<file path="src/rtl/uart_pkg.sv">
`default_nettype none
// ============================================================================
// Module   : uart_pkg
// Purpose  : Shared constants for the UART transmit path.
//            Holds the issue FSM state encoding and the byte width.
// Revision : 1.0  initial release
// ============================================================================
package uart_pkg;

    localparam int UART_BYTE_W = 8;

    localparam logic [1:0] IDLE      = 2'd0;
    localparam logic [1:0] ISSUE     = 2'd1;
    localparam logic [1:0] WAIT_DONE = 2'd2;

endpackage
`default_nettype wire

</file>
<file path="src/rtl/uart_byte_fifo.sv">
`default_nettype none
// ============================================================================
// Module   : uart_byte_fifo
// Purpose  : Circular byte FIFO with registered level/full/empty.
//            Overflow flag and counter exist only with UART_TX_BUF_OVF_EN.
// Revision : 1.0  initial release
// ============================================================================
module uart_byte_fifo
    import uart_pkg::*;
#(
    parameter int DEPTH_LOG2 = 4
) (
    input  logic                   clk,
    input  logic                   rst,
    input  logic                   wr_en,
    input  logic [UART_BYTE_W-1:0] wr_dat,
    input  logic                   rd_en,
    output logic [UART_BYTE_W-1:0] rd_dat,
    output logic                   full,
    output logic                   empty,
    output logic [DEPTH_LOG2:0]    level
`ifdef UART_TX_BUF_OVF_EN
    ,
    output logic                   ovf,
    output logic [7:0]             ovf_cnt
`endif
);

    localparam int                  DEPTH     = 1 << DEPTH_LOG2;
    localparam logic [DEPTH_LOG2-1:0] c_ptr_one = DEPTH_LOG2'(1);
    localparam logic [DEPTH_LOG2:0]   c_lvl_one = (DEPTH_LOG2 + 1)'(1);
    localparam logic [DEPTH_LOG2:0]   c_depth   = (DEPTH_LOG2 + 1)'(DEPTH);

    logic [UART_BYTE_W-1:0] r_mem [DEPTH];
    logic [DEPTH_LOG2-1:0]  r_wr_ptr;
    logic [DEPTH_LOG2-1:0]  r_rd_ptr;
    logic [DEPTH_LOG2:0]    r_level;
    logic                   r_full;
    logic                   r_empty;

    logic                   w_push;
    logic                   w_pop;
    logic [DEPTH_LOG2:0]    w_level_nxt;

    // A write while full is dropped even if a pop frees a slot this cycle.
    assign w_push = wr_en && !r_full;
    assign w_pop  = rd_en && !r_empty;

    always_comb begin
        w_level_nxt = r_level;
        if (w_push && !w_pop) begin
            w_level_nxt = r_level + c_lvl_one;
        end else if (!w_push && w_pop) begin
            w_level_nxt = r_level - c_lvl_one;
        end
    end

    always_ff @(posedge clk) begin
        if (w_push) begin
            r_mem[r_wr_ptr] <= wr_dat;
        end
    end

    always_ff @(posedge clk) begin
        if (rst) begin
            r_wr_ptr <= '0;
            r_rd_ptr <= '0;
            r_level  <= '0;
            r_full   <= 1'b0;
            r_empty  <= 1'b1;
        end else begin
            if (w_push) begin
                r_wr_ptr <= r_wr_ptr + c_ptr_one;
            end
            if (w_pop) begin
                r_rd_ptr <= r_rd_ptr + c_ptr_one;
            end
            r_level <= w_level_nxt;
            r_full  <= (w_level_nxt == c_depth);
            r_empty <= (w_level_nxt == '0);
        end
    end

    assign rd_dat = r_mem[r_rd_ptr];
    assign full   = r_full;
    assign empty  = r_empty;
    assign level  = r_level;

`ifdef UART_TX_BUF_OVF_EN
    logic       r_ovf;
    logic [7:0] r_ovf_cnt;
    logic       w_drop;

    assign w_drop = wr_en && r_full;

    always_ff @(posedge clk) begin
        if (rst) begin
            r_ovf     <= 1'b0;
            r_ovf_cnt <= 8'h00;
        end else if (w_drop) begin
            r_ovf <= 1'b1;
            if (r_ovf_cnt != 8'hFF) begin
                r_ovf_cnt <= r_ovf_cnt + 8'h01;
            end
        end
    end

    assign ovf     = r_ovf;
    assign ovf_cnt = r_ovf_cnt;
`endif

endmodule
`default_nettype wire

</file>
<file path="src/rtl/uart_tx_buffer.sv">
`default_nettype none
// ============================================================================
// Module   : uart_tx_buffer
// Purpose  : Transmit byte FIFO plus issue FSM feeding the UART transceiver.
//            Optional overflow reporting is enabled by UART_TX_BUF_OVF_EN.
// Revision : 1.0  initial release
// ============================================================================
module uart_tx_buffer
    import uart_pkg::*;
#(
    parameter int DEPTH_LOG2 = 4
) (
    input  logic                   sys_clk,
    input  logic                   rst,
    input  logic                   wr_en,
    input  logic [UART_BYTE_W-1:0] wr_dat,
    output logic                   full,
    output logic                   empty,
    output logic [DEPTH_LOG2:0]    level,
    output logic [UART_BYTE_W-1:0] tx_dat,
    output logic                   tx_wr_ev,
    input  logic                   tx_ready,
    input  logic                   tx_done_ev
`ifdef UART_TX_BUF_OVF_EN
    ,
    output logic                   ovf,
    output logic [7:0]             ovf_cnt
`endif
);

    logic [1:0]             r_state;
    logic [1:0]             w_state_nxt;
    logic [UART_BYTE_W-1:0] r_tx_dat;
    logic                   r_tx_wr_ev;
    logic [UART_BYTE_W-1:0] w_head;
    logic                   w_issue;
    logic                   w_pop;

    uart_byte_fifo #(
        .DEPTH_LOG2 (DEPTH_LOG2)
    ) u_fifo (
        .clk     (sys_clk),
        .rst     (rst),
        .wr_en   (wr_en),
        .wr_dat  (wr_dat),
        .rd_en   (w_pop),
        .rd_dat  (w_head),
        .full    (full),
        .empty   (empty),
        .level   (level)
`ifdef UART_TX_BUF_OVF_EN
        ,
        .ovf     (ovf),
        .ovf_cnt (ovf_cnt)
`endif
    );

    assign w_issue = (r_state == IDLE) && !empty && tx_ready;
    // The head is captured on the entry edge and popped during the ISSUE cycle.
    assign w_pop   = (r_state == ISSUE);

    always_comb begin
        w_state_nxt = r_state;
        case (r_state)
            IDLE:      if (w_issue)    w_state_nxt = ISSUE;
            ISSUE:                     w_state_nxt = WAIT_DONE;
            WAIT_DONE: if (tx_done_ev) w_state_nxt = IDLE;
            default:                   w_state_nxt = IDLE;
        endcase
    end

    always_ff @(posedge sys_clk) begin
        if (rst) begin
            r_state    <= IDLE;
            r_tx_dat   <= '0;
            r_tx_wr_ev <= 1'b0;
        end else begin
            r_state    <= w_state_nxt;
            r_tx_wr_ev <= w_issue;
            if (w_issue) begin
                r_tx_dat <= w_head;
            end
        end
    end

    assign tx_dat   = r_tx_dat;
    assign tx_wr_ev = r_tx_wr_ev;

endmodule
`default_nettype wire

</file>
<file path="config.mk">
export PLATFORM = asap7
export DESIGN_NAME = uart_tx_buffer
export DESIGN_NICKNAME = d
export VERILOG_FILES = /design/src/rtl/uart_pkg.sv /design/src/rtl/uart_byte_fifo.sv /design/src/rtl/uart_tx_buffer.sv
export SDC_FILE = /design/constraint.sdc
export NUM_CORES = 1
export LEC_CHECK = 0
export BUFFER_PORTS_ARGS = -buffer_cell BUFx2_ASAP7_75t_R
export CAP_MARGIN = 20
export CORE_MARGIN = 1
export CORE_UTILIZATION = 50
export CORNER = TC
export DETAILED_ROUTE_END_ITERATION = 16
export PLACE_DENSITY = 0.69
export SLEW_MARGIN = 30
export SYNTH_ARGS = -nofsm -noshare
export SYNTH_HDL_FRONTEND = slang
export SYNTH_SLANG_ARGS = --single-unit
</file>
<file path="constraint.sdc">
# times in ps, capacitances in fF
create_clock -name sys_clk -period 649 [get_ports sys_clk]
set_input_delay 129.8 -clock sys_clk [delete_from_list [all_inputs] [get_ports sys_clk]]
set_output_delay 129.8 -clock sys_clk [all_outputs]
set_load 2 [all_outputs]
</file>
==> results of run 1 <==
[sequential cells by signal, indices dropped and copies added (netlist names)]
register         cells
u_fifo.r_mem       128
tx_dat               8
u_fifo.level         5
u_fifo.r_rd_ptr      4
u_fifo.r_wr_ptr      4
r_state              2
tx_wr_ev             1
u_fifo.empty         1
u_fifo.full          1
[through the flow]
step	power, W	cell area (um^2)	utilization (%)
after floorplan	0.000466	104	-
after global placement	0.000476	103	50.0
after detailed placement	0.000478	103	50.0
after CTS	0.000786	109	53.2
after global routing	0.000802	109	53.2
final	0.000783	109	53.2
[Yosys cell counts (9+ instances only)]
cell type / n
DFFHQNx1: 154
AO21x1: 129
OA21x2: 77
AND2x2: 73
NOR2x1: 73
NAND2x1: 71
INVx1: 33
BUFx2: 30
BUFx6f: 16
AO221x1: 14
AND3x1: 12
OR3x1: 11
BUFx3: 9
OAI21x1: 9
[kinds of logic (layout without fill, tap and decap cells)]
logic type      after synthesis  after routing  synth area share, %
simple gates                256            256                 22.4
compound gates              261            261                 25.3
flops                       154            154                 43.3
xor+xnor                      9              9                 1.42
buf+inv                      96             98                 7.54
[power by group through the flow]
| stage | combinational, W | sequential, W | clock (W) |
|---|---|---|---|
| 2_1_floorplan | 0.000103 | 0.000363 | 0 |
| 3_3_place_gp | 0.000110 | 0.000366 | 0 |
| 3_5_place_dp | 0.000111 | 0.000366 | 0 |
| 4_1_cts | 0.000112 | 0.000358 | 0.000316 |
| 5_1_grt | 0.000117 | 0.000359 | 0.000325 |
| 6_report | 0.000112 | 0.000358 | 0.000314 |
[layer usage]
layer  routed length (um)  global-route usage (%)
M2                    823                    22.3
M3                    989                    18.8
M4                    161                    2.45
M5                     19                    1.49
M6                      0                       0
M7                      0                       0
[final timing paths]
check	from	end	slack (ps)	cells past startpoint
worst max-delay path	u_fifo.level[0]	level[0]	310	2
worst min-delay path	u_fifo.r_mem[5][4]	u_fifo.r_mem[5][4]	53	1
worst max register to register	u_fifo.r_rd_ptr[0]	tx_dat[0]	325	6
worst min register to register	u_fifo.r_mem[5][4]	u_fifo.r_mem[5][4]	53	1
[area by class of cell]
cell class	count	area, um^2
timing repair buffer	30	2.22
clock buffer	29	6.34
tap	106	3.09
fill	1014	96.2
sequential	154	44.9
multi-input combinational	526	50.9
clock inverter	3	0.248
inverter	36	1.63
[critical path, stage by stage (launching register included)]
cell	delay [ps]
DFFHQNx1	65
INVx1	32
BUFx2	30
==> results.toml, run 1 <==
[yosys]
synth_flop_cell = "DFFHQNx1"
syn-num-nets = 789
synth_area_leaders = "DFFHQNx1 (43%), AO21x1 (11%), OA21x2 (7.6%)"
async_reset_ff_share_pct = 0
avgSynthCellArea_um2 = 0.134
synth_top_area_cell = "DFFHQNx1"
yosys_register_bits = 154
seq_area_frac_synth_pct = 43.3
synth_warnings = 1
yosysTopAreaCellShare_pct = 43.3
ys_types = 36
synth.cell_area_um2 = 104
syn_inst = 776

[cts]
clockRootBuffer = "BUFx4"
post-cts-setup-buffer-count = 0
cts.sinks = 154
clk_pin_slew_ps = 16
clockBufferDepth = 2
ctsResizeCount = 0
insertion_delay_ps = 84
cts_buffers = 17
hold_buffers = 0
cts_tree = "built"
htree_levels = 4

[grt]
grt_usage_pct = 9.27
grt-ovfl-total = 0
grt_pass1_vias = 6055
grt_max_degree = 67
grt_pass1_wl_mm = 3.13

[finish]
final_cell_mix = "DFFHQNx1 (153), AO21x1 (129), OA21x2 (77)"
stdcell_count = 884
final_nets = 778
final_common_cell = "DFFHQNx1"
drive_gt1_share_pct = 32.1
area_growth_pct = 5.53
diodes = 0

[pwr]
power.switching_w = 0.000175
ir_drop_mv = 2.39
internal-power_w = 0.000608
power.share.sequential_pct = 45.6
clkPwrFrac_pct = 40.1
swShare_pct = 22.3
leakage_nw = 106
p_per_area_mw_per_mm2 = 7160
pwr-share-comb_pct = 14.3

[worst_setup_path]
required_ps = 519
arrival_ps = 210
cp-start-kind = "flop"
worstSetupEndpointType = "primary output"
critPathKind = "reg2out"
path_max_fanout = 5

[placement]
portBuffers = 28
gp_congestion = 0.588
dp_hpwl_mm = 1.37
place_inst = 852
place_ws_ps = 273

[floorplanning]
ios = 29
core_area_um2 = 206
dieWidth_um = 16.4
start_util_pct = 50.4
die_y_um = 16.4
dieArea_um2 = 269
rows = 53

[drt]
ant_nets = 0
drt_drc_violations_left = 0
wl_per_cell_um = 2.26
drt_iter0_drc = 147
routed_wl_mm = 1.99
dr.pass1.iters = 4
dr_total_vias = 6561
via_per_inst = 7.42

[flow_run]
maxCapViolations = 0

[timing]
drv_slew = 0
relSlewSlack_pct = 44.7
finalCritPeriodShare_pct = 52.3
tightest_slew_ps = 177
finalHoldViolations = 0
setup_viol = 0
fin_skew_ps = 5.34
fin_ws_ps = 310
rsz0062_at_grt = "no"
whs_ps = 53.4
setup_tns_ps = 0
fmax_ghz = 2.95
period_minus_slack_ps = 339

[min_path]
hp-class = "reg2reg"

[status]
status = "complete, no violations"
(Power assumes the default switching activity.)
==> run 2: changes to the inputs <==
- ABC_AREA: not set -> 1
- PLACE_DENSITY: 0.69 -> 0.71
- clock period: 649 -> 285 ps (I/O delays scaled with it)
==> results.toml, run 2 <==
[status]
status = "complete, no violations"

[cts]
insertion_delay_ps = 85
htree_levels = 4
hold_buffers = 0
cts.sinks = 154
cts_tree = "built"
cts_buffers = 17
clockRootBuffer = "BUFx4"
clk_pin_slew_ps = 16
clockBufferDepth = 2

[floorplanning]
core_area_um2 = 207
rows = 53
dieArea_um2 = 273
start_util_pct = 51.0
ios = 29
die_y_um = 16.5
dieWidth_um = 16.5

[placement]
portBuffers = 28
dp_hpwl_mm = 1.36
gp_congestion = 0.585
place_ws_ps = 6.24

[finish]
finish.utilization_pct = 55.9
final_nets = 856
final_common_cell = "AO21x1"
drive_gt1_share_pct = 16.1
diodes = 0
fill_cells = 1028
area_growth_pct = 9.59
final_cell_mix = "AO21x1 (205), NOR2x1 (171), DFFHQNx1 (152)"
largest_register_ff_count = 128
largest_register = "u_fifo.r_mem"

[yosys]
syn-num-nets = 844
synth_flop_cell = "DFFHQNx1"
synth_most_common_cell = "AO21x1"
synth_common_cells = "AO21x1 (205), NOR2x1 (171), DFFHQNx1 (154)"
yosys_register_bits = 154
async_reset_ff_share_pct = 0
synth.cell_area_um2 = 106
seq_area_frac_synth_pct = 42.5
synth_area_leaders = "DFFHQNx1 (43%), AO21x1 (17%), NOR2x1 (14%)"
synth_top_area_cell = "DFFHQNx1"
avgSynthCellArea_um2 = 0.127
synth_warnings = 1
syn_inst = 831
yosysTopAreaCellShare_pct = 42.5
ys_types = 32

[pwr]
p_per_area_mw_per_mm2 = 15500
ir_drop_mv = 5.97
leakage_nw = 113

[worst_setup_path]
rr_startpoint = "u_fifo.full"
critPathKind = "reg2out"
worstSetupEndpointType = "primary output"
cp-startpoint = "u_fifo.level[0]"
cp-start-kind = "flop"
required_ps = 228
arrival_ps = 212
ff2ff_path_depth = 8
path_max_fanout = 6

[timing]
finalCritPeriodShare_pct = 94.4
fmax_ghz = 3.72
period_minus_slack_ps = 269
finalHoldViolations = 0
rsz0062_at_grt = "no"
relSlewSlack_pct = 62.4
drv_slew = 0
fin_skew_ps = 5.63
tightest_slew_ps = 120
setup_tns_ps = 0
setup_viol = 0
fin_ws_ps = 15.9

[grt]
grt_pass1_vias = 6352
grt_pass1_wl_mm = 3.16
grt_max_degree = 41
grt-ovfl-total = 0
grt_usage_pct = 8.90

[drt]
wl_per_cell_um = 2.06
dr.pass1.iters = 4
drt_iter0_drc = 144
dr_total_vias = 6767
routed_wl_mm = 1.99
ant_nets = 0
drt_drc_violations_left = 0
via_per_inst = 7.03

[min_path]
hp-class = "in2reg"
hold_path_depth = 3
hp-start = "tx_done_ev"

[flow_run]
maxCapViolations = 0
[run 2: cell count changes after synthesis, moves of 25 or more]
| cell | before | now |
|---|---|---|
| AND2x2 | 73 | 9 |
| OA21x2 | 77 | 15 |
| AOI21x1 | 6 | 38 |
| INVx1 | 33 | 58 |
| NAND2x1 | 71 | 29 |
| NOR2x1 | 73 | 171 |
| AO21x1 | 129 | 205 |
[run 2: metrics by stage]
stage / hold slack [ps] / cells / area (um^2) / total power (W)
after floorplan: 64.0 / 831 / 106 / 0.00102
after global placement: 66.9 / 930 / 109 / 0.00105
after detailed placement: 66.4 / 930 / 109 / 0.00105
after CTS: 8.41 / 962 / 116 / 0.00180
after global routing: 7.16 / 962 / 116 / 0.00183
final: 12.7 / 962 / 116 / 0.00179
[run 2: report_power, final]
group	switching [W]	leakage (nW)	internal, W	total [W]
clock	0.000264	10.6	0.000493	0.000757
sequential	0.0000521	33.8	0.000753	0.000806
combinational	0.000109	68.3	0.000120	0.000229
total	0.000425	113	0.00137	0.00179
[run 2: path summary, 6_finish.rpt]
kind / slack, ps / endpoint
max: 16 / level[0]
min reg2reg: 66 / tx_dat[3]
min: 13 / r_state[1]
max reg2reg: 21 / u_fifo.r_mem[3][6]
[run 2: repair_timing]
action / in CTS / in global routing
resized for setup: 1 / 1
hold endpoints to repair: 0 / 0
setup endpoints to repair: 1 / 1
setup buffers: 0 / 0
[run 2: layout make-up]
class / count / area (um^2) / area share [%]
Multi-Input combinational cell: 549 / 51.9 / 44.8
Sequential cell: 154 / 44.9 / 38.8
Clock buffer: 26 / 6.43 / 5.55
Timing Repair Buffer: 60 / 6.07 / 5.24
Tap cell: 106 / 3.09 / 2.67
Inverter: 61 / 2.78 / 2.41
Clock inverter: 6 / 0.569 / 0.491
[run 2: worst max-delay path: stages (launching register included)]
cell      delay [ps]
DFFHQNx2          79
INVx2             23
BUFx2             26
[run 2: logic make-up after synthesis]
group                  share of synthesized area (%)
AO/OA/AOI/OAI                                   27.7
AND/OR/NAND/NOR                                 20.9
flip-flops                                      42.5
buffers and inverters                           8.36
XOR/XNOR                                       0.455
[run 2: per-layer routing]
| metal | GRT usage, % | vias up | routed length (um) |
|---|---|---|---|
| M7 | 0 | - | 0 |
| M4 | 2.36 | 41 | 159 |
| M3 | 17.3 | 300 | 940 |
| M5 | 1.90 | 0 | 35 |
| M2 | 21.8 | 3667 | 851 |
| M6 | 0 | 0 | 0 |
| M1 | - | 2759 | - |
